### config.mk
export PLATFORM = asap7
export DESIGN_NAME = conector_entrada_param_flat
export DESIGN_NICKNAME = d
export VERILOG_FILES = /design/src/rtl/qos_pkg.sv /design/src/rtl/conector_entrada_param_if.sv /design/src/rtl/sat_counter.sv /design/src/rtl/conector_entrada_param.sv /design/src/flat_wrapper.sv
export SDC_FILE = /design/constraint.sdc
export NUM_CORES = 1
export LEC_CHECK = 0
export ABC_AREA = 1
export BUFFER_PORTS_ARGS = -buffer_cell BUFx3_ASAP7_75t_R
export CORE_MARGIN = 1.5
export CORE_UTILIZATION = 49
export CORNER = TC
export CTS_CLUSTER_SIZE = 14
export DETAILED_ROUTE_END_ITERATION = 10
export HOLD_SLACK_MARGIN = 12.0
export PLACE_DENSITY = 0.79
export SETUP_SLACK_MARGIN = 2.0
export SYNTH_ARGS = -nofsm -noshare
export SYNTH_HDL_FRONTEND = slang
export SYNTH_HIERARCHICAL = 1
export SYNTH_MINIMUM_KEEP_SIZE = 0
export SYNTH_SLANG_ARGS = --single-unit
### constraint.sdc
# times in ps, capacitances in fF
create_clock -name CLK -period 200 [get_ports CLK]
set_input_delay 20 -clock CLK [delete_from_list [all_inputs] [get_ports CLK]]
set_output_delay 20 -clock CLK [all_outputs]
set_load 2 [all_outputs]
### src/rtl/qos_pkg.sv
// Definitions shared by the QoS blocks: default widths, holding-slot state
// encoding and the class-ID one-hot decode.
package qos_pkg;

  localparam int NUM_CH_DEF = 4;
  localparam int DATA_W_DEF = 6;
  localparam int CNT_W_DEF  = 8;

  // Widest supported configuration; callers cast the decode down to NUM_CH.
  localparam int MAX_CH   = 16;
  localparam int ID_MAX_W = 4;

  localparam logic EMPTY = 1'b0;
  localparam logic HELD  = 1'b1;

  function automatic logic [MAX_CH-1:0] onehot(input logic [ID_MAX_W-1:0] id);
    logic [MAX_CH-1:0] v;
    v     = {MAX_CH{1'b0}};
    v[id] = 1'b1;
    return v;
  endfunction

endpackage

### src/rtl/conector_entrada_param_if.sv
// Word/handshake bundle between the ingress source, the input connector and
// the per-class FIFOs.
interface conector_entrada_param_if
  import qos_pkg::*;
#(
  parameter int NUM_CH = NUM_CH_DEF,
  parameter int ID_W   = $clog2(NUM_CH),
  parameter int DATA_W = DATA_W_DEF,
  parameter int CNT_W  = CNT_W_DEF
);

  logic                    PUSHDATOENTRADA;
  logic [ID_W-1:0]         ID;
  logic [DATA_W-1:0]       DATOENTRADA;
  logic [NUM_CH-1:0]       FULL;
  logic                    READY;
  logic [NUM_CH-1:0]       CFPUSH;
  logic [DATA_W-1:0]       CFDATO;
  logic [NUM_CH*CNT_W-1:0] DROPCNT;

  modport master (
    output PUSHDATOENTRADA, ID, DATOENTRADA, FULL,
    input  READY, CFPUSH, CFDATO, DROPCNT
  );

  modport slave (
    input  PUSHDATOENTRADA, ID, DATOENTRADA, FULL,
    output READY, CFPUSH, CFDATO, DROPCNT
  );

endinterface

### src/rtl/sat_counter.sv
// Saturating up-counter with synchronous active-low clear; holds at all-ones.
module sat_counter #(
  parameter int W = 8
) (
  input  logic         CLK,
  input  logic         RESET_L,
  input  logic         INC,
  output logic [W-1:0] Q
);

  logic [W-1:0] cnt_q;
  logic [W-1:0] cnt_d;

  // Increment only while below the ceiling.
  always_comb begin
    cnt_d = cnt_q;
    if (INC && (cnt_q != {W{1'b1}})) begin
      cnt_d = cnt_q + W'(1);
    end else begin
      cnt_d = cnt_q;
    end
  end

  always_ff @(posedge CLK) begin
    if (!RESET_L) begin
      cnt_q <= {W{1'b0}};
    end else begin
      cnt_q <= cnt_d;
    end
  end

  assign Q = cnt_q;

endmodule

### src/rtl/conector_entrada_param.sv
// Input connector: steers one class-tagged word per cycle into its class FIFO
// through a single-entry holding slot, backpressuring or dropping on full.
module conector_entrada_param
  import qos_pkg::*;
#(
  parameter int NUM_CH       = NUM_CH_DEF,
  parameter int ID_W         = $clog2(NUM_CH),
  parameter int DATA_W       = DATA_W_DEF,
  parameter int CNT_W        = CNT_W_DEF,
  parameter int DROP_ON_FULL = 0
) (
  input logic                     CLK,
  input logic                     RESET_L,
  conector_entrada_param_if.slave bus
);

  logic              hold_v_q, hold_v_d;
  logic [ID_W-1:0]   hold_id_q, hold_id_d;
  logic [DATA_W-1:0] hold_d_q, hold_d_d;

  logic [NUM_CH-1:0] hold_oh_s;
  logic [NUM_CH-1:0] cfpush_s;
  logic [NUM_CH-1:0] inc_s;
  logic              full_sel_s;
  logic              fire_s;
  logic              drop_s;
  logic              release_s;
  logic              ready_s;
  logic              accept_s;

  logic [CNT_W-1:0]        cnt_s [NUM_CH];
  logic [NUM_CH*CNT_W-1:0] dropcnt_s;

  // Releasing the slot in a cycle makes room for a same-cycle accept, which
  // is what lets the connector sustain one word per clock.
  always_comb begin
    hold_oh_s  = NUM_CH'(onehot(ID_MAX_W'(hold_id_q)));
    full_sel_s = bus.FULL[hold_id_q];
    fire_s     = (hold_v_q == HELD) && !full_sel_s;
    drop_s     = (DROP_ON_FULL != 0) && (hold_v_q == HELD) && full_sel_s;
    release_s  = fire_s || drop_s;
    ready_s    = RESET_L && ((hold_v_q == EMPTY) || release_s);
    accept_s   = bus.PUSHDATOENTRADA && ready_s;
  end

  always_comb begin
    hold_v_d  = hold_v_q;
    hold_id_d = hold_id_q;
    hold_d_d  = hold_d_q;
    if (accept_s) begin
      hold_v_d  = HELD;
      hold_id_d = bus.ID;
      hold_d_d  = bus.DATOENTRADA;
    end else if (release_s) begin
      hold_v_d  = EMPTY;
    end else begin
      hold_v_d  = hold_v_q;
    end
  end

  always_ff @(posedge CLK) begin
    if (!RESET_L) begin
      hold_v_q  <= EMPTY;
      hold_id_q <= {ID_W{1'b0}};
      hold_d_q  <= {DATA_W{1'b0}};
    end else begin
      hold_v_q  <= hold_v_d;
      hold_id_q <= hold_id_d;
      hold_d_q  <= hold_d_d;
    end
  end

  always_comb begin
    cfpush_s = hold_oh_s & {NUM_CH{fire_s && RESET_L}};
    inc_s    = hold_oh_s & {NUM_CH{drop_s}};
  end

  for (genvar k = 0; k < NUM_CH; k++) begin : g_drop_cnt
    sat_counter #(
      .W(CNT_W)
    ) u_cnt (
      .CLK     (CLK),
      .RESET_L (RESET_L),
      .INC     (inc_s[k]),
      .Q       (cnt_s[k])
    );
    assign dropcnt_s[k*CNT_W +: CNT_W] = cnt_s[k];
  end

  assign bus.READY   = ready_s;
  assign bus.CFPUSH  = cfpush_s;
  assign bus.CFDATO  = RESET_L ? hold_d_q : {DATA_W{1'b0}};
  assign bus.DROPCNT = dropcnt_s;

endmodule

### src/flat_wrapper.sv
// flat-port wrapper written by rule: the top's interface ports become plain ports
module conector_entrada_param_flat import qos_pkg::*;
#(
  parameter int NUM_CH       = NUM_CH_DEF,
  parameter int ID_W         = $clog2(NUM_CH),
  parameter int DATA_W       = DATA_W_DEF,
  parameter int CNT_W        = CNT_W_DEF,
  parameter int DROP_ON_FULL = 0
)
  (CLK, RESET_L, bus_PUSHDATOENTRADA, bus_ID, bus_DATOENTRADA, bus_FULL, bus_READY, bus_CFPUSH, bus_CFDATO, bus_DROPCNT);
  conector_entrada_param_if #(.NUM_CH(NUM_CH), .ID_W(ID_W), .DATA_W(DATA_W), .CNT_W(CNT_W)) bus_i ();
  input logic CLK;
  input logic RESET_L;
  input wire logic [$bits(bus_i.PUSHDATOENTRADA)-1:0] bus_PUSHDATOENTRADA;
  input wire logic [$bits(bus_i.ID)-1:0] bus_ID;
  input wire logic [$bits(bus_i.DATOENTRADA)-1:0] bus_DATOENTRADA;
  input wire logic [$bits(bus_i.FULL)-1:0] bus_FULL;
  output wire logic [$bits(bus_i.READY)-1:0] bus_READY;
  output wire logic [$bits(bus_i.CFPUSH)-1:0] bus_CFPUSH;
  output wire logic [$bits(bus_i.CFDATO)-1:0] bus_CFDATO;
  output wire logic [$bits(bus_i.DROPCNT)-1:0] bus_DROPCNT;
  assign bus_i.PUSHDATOENTRADA = bus_PUSHDATOENTRADA;
  assign bus_i.ID = bus_ID;
  assign bus_i.DATOENTRADA = bus_DATOENTRADA;
  assign bus_i.FULL = bus_FULL;
  assign bus_READY = bus_i.READY;
  assign bus_CFPUSH = bus_i.CFPUSH;
  assign bus_CFDATO = bus_i.CFDATO;
  assign bus_DROPCNT = bus_i.DROPCNT;
  conector_entrada_param #(.NUM_CH(NUM_CH), .ID_W(ID_W), .DATA_W(DATA_W), .CNT_W(CNT_W), .DROP_ON_FULL(DROP_ON_FULL)) u_core (.CLK(CLK), .RESET_L(RESET_L), .bus(bus_i));
endmodule
* Word-level counts from Yosys, hierarchy flattened
Index checks and enable logic that the tools add are counted.
** Storage, ports and cells
- Bits in registers :: 9
- Bits of input ports :: 15
- Output and inout bits :: 43
- Word-level logic and storage cells :: 23
** Cells by class
- $lt $le $gt $ge :: 3
- Muxes and demuxes :: 7
- Bitwise gates (word level) :: 2
- Reduce and logical (&&, ||, !) cells :: 8
** Operator list (count)
- two-way mux 6 bit :: 1
- logical AND 1 bit :: 5
- less-than comparator 2 x 5 -> 1 bit (second input constant) :: 1
- AND 4 bit :: 1
- two-way mux 1 bit :: 4
- less-than comparator 2 x 3 -> 1 bit (second input constant) :: 1
- binary-select mux 1 bit (select 2 bit) :: 1
- demux 1 bit (select 2 bit) :: 1
- >= comparator 2 x 1 -> 1 bit (second input constant) :: 1
- nonzero test 2 bit :: 1
- logical NOT 1 bit :: 1
- logical OR 1 bit :: 1
- inverter 1 bit :: 1

* Depth between registers and ports, before layout
Gate-level depths: netlist of the first run.
- Depth in word-level cells :: 8
- Mapped depth :: 9
- Mapped depth without buffers :: 7

* Modules after synthesis
Netlist of the first run, hierarchy kept.
** By module, submodules not included
- sat_counter :: times used 4, cells an instance 64, area an instance 8.048 um^2, seq. area each 2.333 um^2
- conector_entrada_param :: times used 1, cells an instance 92, area an instance 11.562 um^2, seq. area each 2.624 um^2

* Least setup slack after synthesis of the first run
No wires, ideal clock.
- Kind :: flip-flop to output port
- From :: register u_core.hold_id_q[0]
- To :: output port bus_CFPUSH[0]
- Arrival time :: 203.9 ps
- Required time :: 180.0 ps
- Path slack :: -23.9 ps
- Cell stages (with the launch flop) :: 8
- Path buffers :: 1
- Path through :: DFFHQNx1 BUFx12f NAND2x1 INVx1 OAI21x1 NAND2x1 OR3x2 NOR2x2
** Between the ends
- Longest elaborated chain between the ends :: 6
- Elaborated cells between the ends (all ways) :: 11
- Those cells by class :: 2 x order compare; 4 x mux; 1 x bitwise; 4 x reduce/logical
** Ends and longest elaborated chain
- start: declaration :: line conector_entrada_param.sv:18 : logic [ID_W-1:0] hold_id_q, hold_id_d;
- start signal: assignment :: line conector_entrada_param.sv:64 : hold_id_q <= {ID_W{1'b0}};
- start signal: assignment :: line conector_entrada_param.sv:68 : hold_id_q <= hold_id_d;
- branches (longest 5 deep; another with less-than comparator 2 x 5 -> 1 bit)
- AND 4 bit (*) :: line conector_entrada_param.sv:74 : cfpush_s = hold_oh_s & {NUM_CH{fire_s && RESET_L}};
- end: declaration :: line flat_wrapper.sv:19 : output wire logic [$bits(bus_i.CFPUSH)-1:0] bus_CFPUSH;
Every way passes the cells marked *. The select of a mux whose other input is x is not followed.

* Worst setup path in the final report of the first run
Ends and elaborated chain as after synthesis.

==> results.py, run 1 <==
metrics = {
    "routing": {
        "vias": 3032,
        "m2Wirelength_um": 308,
        "routedWlPerCell_um": 1.46,
        "m4_length_um": 70,
        "wl_m3_um": 391,
        "drt-total-wl_um": 798,
        "detail-route-antenna-nets": 0,
        "drc_errors": 0,
        "vias_per_cell": 5.53,
        "drt_first_pass_iters": 3,
        "drtIter0Drc": 37,
    },
    "cells_and_area": {
        "final.fill_count": 452,
        "design_area_um2": 56.7,
        "fin_nets": 494,
        "layout-drive-gt1-share_pct": 47.3,
        "fin_cells": 548,
        "areaGrowthSynthToFinish_pct": 29.6,
        "utilization_pct": 65.7,
        "antenna_cells": 0,
    },
    "global_route": {
        "grt_util_all_layers_pct": 6.42,
        "gr-total-overflow": 0,
        "grt_pass1_wl_mm": 1.31,
        "grt_pass1_vias": 3035,
        "grt_max_degree": 25,
    },
    "die": {
        "die_x_um": 12.4,
        "boundaryPins": 58,
        "core-area_um2": 86.3,
        "dieArea_um2": 155,
        "num_rows": 34,
        "start_util_pct": 50.7,
        "dieHeight_um": 12.4,
    },
    "timing": {
        "fin_tns_setup_ps": -688,
        "rsz0062_at_grt": "true",
        "worstMarginPinSlew_ps": 69.0,
        "finalHoldViolations": 0,
        "max_freq_mhz": 3450,
        "fin_ws_ps": -89.7,
        "clock_skew_ps": 2.74,
        "period_share_pct": 145,
        "final-setup-viol-count": 15,
        "period_minus_slack_ps": 290,
        "slew_headroom_pct": 78.4,
        "whs_ps": 17.8,
        "slew_violations": 0,
    },
    "worst_setup_path": {
        "crit_path_start_kind": "flip-flop",
        "max_stage_delay_ps": 59,
        "cp.required_ps": 180,
        "cp_slowest_cell": "DFFHQNx1",
        "path_cells": "BUFx6f > NAND2x2 > INVx2 > OAI21x1 > NAND2x1 > OR3x2 > NOR2x2 > BUFx6f",
        "end_kind": "primary output",
        "critPathMaxFanout": 5,
        "crit_type": "reg2out",
        "cp.arrival_ps": 270,
        "cpMostUsedCell": "BUFx6f",
    },
    "clock_network": {
        "numCtsBuffers": 5,
        "htree_levels": 2,
        "cts-root-buf": "BUFx2",
        "tritoncts": "done",
        "cts_sinks": 41,
        "clk-insertion-delay-late_ps": 53,
        "cts_buffer_depth": 2,
        "clkTransAtPathRegs_ps": 39,
    },
    "place": {
        "hpwl_um": 614,
        "gp_congestion": 0.549,
        "dpl_cell_area_um2": 51.6,
        "port_buffers": 57,
        "dp_cells": 493,
    },
    "outcome": {
        "violations": "setup timing",
        "status": "finished with violations",
    },
    "run": {
        "cap_viol_max_count": 0,
    },
    "synthesis": {
        "yosys.area.top_type": "DFFHQNx1",
        "async_flop_share_pct": 0,
        "ys.flop_type": "DFFHQNx1",
        "synth_cell_type_count": 27,
        "synth_cells": 348,
        "yosys-top-cells-area": "DFFHQNx1, NOR2x2, NOR2x1",
        "synth-xor-area-share_pct": 0,
        "netlist_area_um2": 43.8,
        "synth_compound_area_share_pct": 19.9,
        "synth_comb_area_leader": "simple AND/OR/NAND/NOR gates",
        "syn_area_per_cell_um2": 0.126,
        "synth_warnings": 37,
        "yosys-top-cells-count": "INVx1, NOR2x1, DFFHQNx1",
        "synthSimpleGateAreaFrac_pct": 41.9,
        "yosys.area.top_type_share_pct": 27.3,
        "synthMostInstantiatedCell": "INVx1",
        "yosysSeqAreaShare_pct": 27.3,
        "ys_ff_latch": 41,
        "synthAdderAreaFrac_pct": 0,
    },
    "power": {
        "power_density_nw_per_um2": 9130,
        "cellLeakagePower_nw": 56.0,
        "max-vdd-ir-drop_mv": 3.54,
    },
    "min_path": {
        "min_path_type": "in2reg",
    },
}
placed cells by master, fill, tap and decap left out, types with 10 or more instances in the layout:
cell,n
BUFx3,100
INVx1,56
NOR2x1,44
DFFHQNx1,39
NOR2x2,32
AOI21x1,20
TIELOx1,20
NAND2x1,19
OAI21x1,19
NAND2x2,18
NOR3x1,16
AO21x1,16
BUFx2,15
INVx2,10
cells by family after synthesis:
family | count (synthesis)
AO/OA/AOI/OAI | 71
buffers and inverters | 81
flip-flops | 41
other | 1
AND/OR/NAND/NOR | 154
registers in the layout, indices dropped and copies added (netlist names):
signal,flops
u_core/hold_v_q,1
u_core/g_drop_cnt.u_cnt/Q,32
u_core/hold_d_q,6
u_core/hold_id_q,2
repair_timing:
| item | CTS | global route |
|---|---|---|
| gates resized for setup | 11 | 4 |
| hold buffers | 10 | 0 |
| pin swaps | 5 | 4 |
| gates cloned | 1 | 0 |
| endpoints found under the hold margin | 16 | 0 |
| setup buffers | 18 | 21 |
| setup endpoints to repair | 29 | 27 |
cell type report:
class,count,area (um2),share of cell area [%]
Clock buffer,8,0.802,1.41
Inverter,67,3.18,5.61
Multi-Input combinational cell,225,27.1,47.8
Sequential cell,41,12.0,21.1
Tap cell,68,1.98,3.50
Tie cell,20,0.875,1.54
Timing Repair Buffer,119,10.8,19.0
where the power goes:
| part | total [mW] | internal (mW) | switching, mW | leakage [nW] |
|---|---|---|---|---|
| Sequential | 0.256 | 0.250 | 0.00630 | 9.18 |
| Combinational | 0.117 | 0.0526 | 0.0645 | 45.9 |
| Clock | 0.145 | 0.0645 | 0.0800 | 0.921 |
layer usage:
metal  track usage [%]  vias up  share of wire [%]
M4                2.33       31                8.8
M7                   0        -                  0
M5                1.59        0                3.4
M1                   -     1319                  -
M3                13.5      132                 49
M2                13.6     1550                 39
M6                   0        0                  0
final timing paths:
kind	from	to	slack [ps]	depth (start not counted)
min	bus_DATOENTRADA[5]	u_core/hold_d_q[5]	18	5
max reg2reg	u_core/hold_id_q[0]	u_core/hold_d_q[5]	-31	10
max	u_core/hold_id_q[0]	bus_CFPUSH[0]	-90	8
min reg2reg	u_core/hold_d_q[5]	u_core/hold_d_q[5]	67	3
through the flow:
| step | worst slack, ps | power, mW |
|---|---|---|
| after floorplan | -15.9 | 0.350 |
| after global placement | -23.7 | 0.371 |
| after detailed placement | -27.9 | 0.372 |
| after CTS | -93.3 | 0.519 |
| after global routing | -103 | 0.533 |
| final | -89.7 | 0.518 |
worst max-delay path: cells and delay by family (launching register included):
family / cells / cell delay, ps
simple gates: 4 / 93
buf+inv: 3 / 51
compound gates: 1 / 13
flops: 1 / 59
Note: power is estimated with default switching activity, not from simulation.
==> inputs of run 2 (changes only) <==
PLACE_DENSITY = 0.76   (was 0.79)
clock period = 275 ps   (was 200 ps; I/O delays follow)
==> run 2 against run 1 <==
Net effect:
- the run still ends with setup timing unresolved
- largest cell class unchanged
- clock skew increased by 3.1 ps
- clock power decreased by 14%
- cell count decreased by 7.7%
- register-to-register slack improved by 50 ps
==> results.py, run 2 (same netlist as run 1, synthesis figures left out) <==
metrics = {
    "outcome": {
        "status": "finished with violations",
        "violations": "setup timing",
    },
    "die": {
        "boundaryPins": 58,
        "core-area_um2": 86.3,
        "dieArea_um2": 155,
        "start_util_pct": 50.7,
        "die_x_um": 12.4,
        "num_rows": 34,
        "dieHeight_um": 12.4,
    },
    "power": {
        "intPower_uw": 272,
        "cellLeakagePower_nw": 48.2,
        "max-vdd-ir-drop_mv": 2.85,
        "finalPower_uw": 387,
        "clockPowerShare_pct": 32.0,
        "p_comb_share_pct": 19.1,
        "power_density_nw_per_um2": 7290,
        "switchingPower_uw": 115,
        "p_sw_share_pct": 29.8,
        "p_seq_share_pct": 48.9,
    },
    "worst_setup_path": {
        "path_cells": "BUFx6f > NOR2x2 > OAI21x1 > NAND2x1 > OR3x2 > NOR2x2 > BUFx6f",
        "cp.required_ps": 248,
        "worstRegToRegCells": 9,
        "ff2ff_setup_slack_ps": 19,
        "cp.arrival_ps": 284,
        "crit_type": "reg2out",
        "critPathMaxFanout": 4,
        "end_kind": "primary output",
        "max_stage_delay_ps": 79,
        "cp_slowest_cell": "DFFHQNx2",
        "crit_path_start_kind": "flip-flop",
        "r2r_start": "u_core/hold_id_q[0]",
        "worstReg2RegEnd": "u_core/hold_d_q[5]",
    },
    "cells_and_area": {
        "antenna_cells": 0,
        "fin_nets": 452,
        "mostFrequentLayoutCells": "BUFx3, INVx1, NOR2x1",
        "largest_reg_flops": 32,
        "final_common_cell": "BUFx3",
        "multi_input_area_um2": 27.2,
        "fin_cells": 506,
        "layout-drive-gt1-share_pct": 41.6,
        "final.fill_count": 479,
        "seq_area_um2": 12.0,
        "areaGrowthSynthToFinish_pct": 21.3,
    },
    "routing": {
        "drtIter0Drc": 30,
        "vias": 2882,
        "drt_first_pass_iters": 3,
        "vias_per_cell": 5.70,
        "drc_errors": 0,
        "routedWlPerCell_um": 1.49,
        "detail-route-antenna-nets": 0,
        "drt-total-wl_um": 754,
    },
    "global_route": {
        "gr-total-overflow": 0,
        "gr-usage-m4_pct": 2.65,
        "grt_pass1_vias": 2862,
        "use_m2_pct": 13.1,
        "grt_util_all_layers_pct": 6.15,
        "use_m3_pct": 12.7,
        "top_usage_layer": "M2",
        "grt_max_degree": 18,
        "grt_pass1_wl_mm": 1.25,
    },
    "clock_network": {
        "tritoncts": "done",
        "clkTransAtPathRegs_ps": 45,
        "cts-root-buf": "BUFx2",
        "cts_buffer_depth": 2,
        "clk-insertion-delay-late_ps": 57,
        "numCtsBuffers": 5,
        "htree_levels": 2,
        "cts_sinks": 41,
    },
    "timing": {
        "max_freq_mhz": 3210,
        "finalHoldViolations": 0,
        "slew_violations": 0,
        "period_minus_slack_ps": 312,
        "fin_ws_ps": -36.7,
        "slew_headroom_pct": 78.8,
        "fin_tns_setup_ps": -159,
        "worstMarginPinSlew_ps": 68.0,
        "rsz0062_at_grt": "true",
        "clock_skew_ps": 5.82,
        "period_share_pct": 113,
        "final-setup-viol-count": 5,
    },
    "min_path": {
        "holdPathStages": 5,
        "min_path_type": "in2reg",
        "worstHoldEndpoint": "u_core/hold_id_q[1]",
        "holdCritStartpoint": "bus_ID[1]",
    },
    "place": {
        "port_buffers": 57,
        "hpwl_um": 608,
        "dp_cells": 482,
        "place_ws_ps": 13.9,
        "gp_congestion": 0.521,
    },
    "run": {
        "cap_viol_max_count": 0,
    },
}
[run 2: cell types whose count changed in the layout (fill, tap and decap cells not counted), moves of 3 or more]
cell / delta
BUFx3: -39
INVx1: +4
INVx2: -4
BUFx6f: -3
[run 2: worst max-delay path: cells and delay by family, from the launching register on]
family,cells,cell delay [ps]
compound gates,1,13
buf+inv,2,44
flops,1,79
simple gates,4,90
[run 2: worst max-delay path by stage]
| stage | to | slack [ps] | cells past startpoint | from |
|---|---|---|---|---|
| after floorplan | bus_CFPUSH[0] | 44 | 7 | u_core/hold_id_q[0] |
| after global placement | bus_CFPUSH[0] | 18 | 7 | u_core/hold_id_q[0] |
| after detailed placement | bus_CFPUSH[1] | 14 | 7 | u_core/hold_id_q[0] |
| after CTS | bus_CFPUSH[3] | -39 | 7 | u_core/hold_id_q[0] |
| after global routing | bus_CFPUSH[1] | -48 | 7 | u_core/hold_id_q[0] |
| final | bus_CFPUSH[1] | -37 | 7 | u_core/hold_id_q[0] |
[run 2: timing repair]
item / in CTS / in global routing
pin swaps: 11 / 2
gates cloned: 0 / 0
hold buffers: 9 / 1
hold endpoints to repair: 16 / 2
setup buffers: 4 / 3
resized for setup: 9 / 0
endpoints found under the setup margin: 5 / 11
[run 2: through the flow]
stage               utilization, %  hold WS, ps  instance area (um2)
detailed placement            58.3         69.5                 50.3
CTS                           61.2         13.4                 52.8
global route                  61.5         13.4                 53.1
global placement              58.3         69.2                 50.3
floorplan                        -         52.6                 44.6
finish                        61.5         17.0                 53.1
[run 2: power by group through the flow]
stage	sequential [mW]	clock, mW	combinational [mW]
after floorplan	0.194	0	0.0603
after global placement	0.197	0	0.0657
after detailed placement	0.198	0	0.0663
after CTS	0.189	0.126	0.0725
after global routing	0.190	0.131	0.0774
final	0.189	0.124	0.0738
[run 2: routing by layer]
metal	part of all wire, %	routed length (um)
M7	0	0
M6	0	0
M5	3.2	24
M4	7.2	54
M3	48	365
M2	41	309
[run 2: cell type report]
type	count	share of cell area, %
repair buffers	77	13.1
clock inverters	2	0.330
inverters	67	5.88
flip-flops and latches	41	22.6
multi-input cells	225	51.3
well taps	68	3.74
tie cells	20	1.65
clock buffers	6	1.51
==> inputs of run 3 (changes only) <==
HOLD_SLACK_MARGIN = 15.0   (was 12.0)
PLACE_DENSITY = 0.72   (was 0.76)
==> run 3 against run 2 <==
Net effect:
- clock skew down 3.4 ps
- cell area down 0.16%
- wire length down 4.2%
- first-iteration DRC count down 6.7%
- the run still ends with setup timing unresolved
==> results.py, run 3 (same netlist as run 1, synthesis figures left out) <==
metrics = {
    "routing": {
        "vias": 2814,
        "drt-total-wl_um": 722,
        "detail-route-antenna-nets": 0,
        "vias_per_cell": 5.55,
        "routedWlPerCell_um": 1.42,
        "drc_errors": 0,
        "drt_first_pass_iters": 3,
        "drtIter0Drc": 28,
    },
    "timing": {
        "rsz0062_at_grt": "true",
        "fin_ws_ps": -35.0,
        "period_share_pct": 113,
        "finalHoldViolations": 0,
        "clock_skew_ps": 2.43,
        "period_minus_slack_ps": 310,
        "slew_headroom_pct": 78.7,
        "whs_ps": 20.3,
        "worstMarginPinSlew_ps": 68.3,
        "max_freq_mhz": 3230,
        "slew_violations": 0,
        "final-setup-viol-count": 5,
    },
    "cells_and_area": {
        "final.fill_count": 482,
        "largest_reg_flops": 32,
        "utilization_pct": 61.4,
        "multi_input_area_um2": 27.2,
        "areaGrowthSynthToFinish_pct": 21.1,
        "antenna_cells": 0,
        "mostFrequentLayoutCells": "BUFx3, INVx1, NOR2x1",
        "layout-drive-gt1-share_pct": 41.7,
        "seq_area_um2": 12.0,
        "final_common_cell": "BUFx3",
        "fin_nets": 453,
        "fin_cells": 507,
    },
    "worst_setup_path": {
        "crit_path_start_kind": "flip-flop",
        "worstReg2RegEnd": "u_core/hold_d_q[0]",
        "cp-startpoint": "u_core/hold_id_q[0]",
        "crit_type": "reg2out",
        "worstRegToRegCells": 9,
        "cp.arrival_ps": 283,
        "ff2ff_setup_slack_ps": 20,
        "max_stage_delay_ps": 78,
        "critPathMaxFanout": 4,
        "cp.required_ps": 248,
        "cp_slowest_cell": "DFFHQNx2",
        "path_cells": "BUFx6f > NOR2x2 > OAI21x1 > NAND2x1 > OR3x2 > NOR2x2 > BUFx6f",
        "crit_end": "bus_CFPUSH[3]",
        "end_kind": "primary output",
        "r2r_start": "u_core/hold_id_q[0]",
    },
    "place": {
        "gp_congestion": 0.523,
        "dp_cells": 482,
        "hpwl_um": 585,
        "port_buffers": 57,
    },
    "power": {
        "cellLeakagePower_nw": 47.9,
        "max-vdd-ir-drop_mv": 2.86,
        "finalPower_uw": 370,
        "power_density_nw_per_um2": 6980,
    },
    "clock_network": {
        "numCtsBuffers": 5,
        "tritoncts": "done",
        "cts_buffer_depth": 2,
        "cts-root-buf": "BUFx2",
        "clkTransAtPathRegs_ps": 40,
        "cts_sinks": 41,
        "clk-insertion-delay-late_ps": 53,
        "htree_levels": 2,
    },
    "die": {
        "dieHeight_um": 12.4,
        "num_rows": 34,
        "core-area_um2": 86.3,
        "dieArea_um2": 155,
        "die_x_um": 12.4,
        "boundaryPins": 58,
        "start_util_pct": 50.7,
    },
    "global_route": {
        "grt_util_all_layers_pct": 5.98,
        "gr-total-overflow": 0,
        "grt_pass1_wl_mm": 1.22,
        "grt_max_degree": 18,
        "grt_pass1_vias": 2775,
    },
    "outcome": {
        "status": "finished with violations",
        "violations": "setup timing",
    },
    "min_path": {
        "holdPathStages": 5,
        "min_path_type": "in2reg",
    },
    "run": {
        "cap_viol_max_count": 0,
    },
}
[run 3: metal layers]
| layer | up-vias | global-route usage (%) | wire length (um) |
|---|---|---|---|
| M1 | 1237 | - | - |
| M2 | 1451 | 12.7 | 296 |
| M3 | 93 | 12.1 | 341 |
| M4 | 33 | 2.62 | 54 |
| M5 | 0 | 1.64 | 30 |
| M6 | 0 | 0 | 0 |
| M7 | - | 0 | 0 |
[run 3: report_power, final]
group	switching [mW]	leakage [nW]	internal [mW]	total (mW)
Combinational	0.0417	37.9	0.0321	0.0738
Clock	0.0592	0.921	0.0469	0.106
Sequential	0.00805	9.13	0.182	0.190
Total	0.109	47.9	0.261	0.370
[run 3: cell type report]
| type | instances | share of cell area [%] |
|---|---|---|
| sequential | 41 | 22.6 |
| inverter | 67 | 5.89 |
| tie | 20 | 1.65 |
| multi-input combinational | 225 | 51.3 |
| clock buffer | 8 | 1.51 |
| timing repair buffer | 78 | 13.3 |
| tap | 68 | 3.74 |
[run 3: timing repair]
action                                  CTS  global route
resized for setup                         9             0
setup buffers                             5             3
endpoints found under the hold margin    14             1
endpoints found under the setup margin    5            13
pin swaps                                11             2
hold buffers                              9             1
[run 3: how the worst min path moves through the flow]
stage / start / endpoint
detailed placement: RESET_L / u_core/g_drop_cnt[1].u_cnt/Q[6]
global placement: RESET_L / u_core/g_drop_cnt[1].u_cnt/Q[0]
global route: bus_DATOENTRADA[0] / u_core/hold_d_q[0]
floorplan: bus_DATOENTRADA[0] / u_core/hold_d_q[0]
finish: bus_DATOENTRADA[0] / u_core/hold_d_q[0]
CTS: bus_PUSHDATOENTRADA / u_core/hold_d_q[0]
[run 3: metrics by stage]
step                      setup WS (ps)  TNS, ps  cell area, um2
final                             -35.0     -150            53.0
after global routing              -48.2     -213            53.0
after global placement             19.0        0            50.3
after CTS                         -35.7     -152            52.7
after floorplan                    43.6        0            44.6
after detailed placement           14.7        0            50.3
[run 3: critical path, delay by kind of cell (launching register included)]
family                 cells  cell delay, ps
AOI/OAI and AO/OA          1              14
buffers and inverters      2              44
and+or+nand+nor            4              91
DFF                        1              78
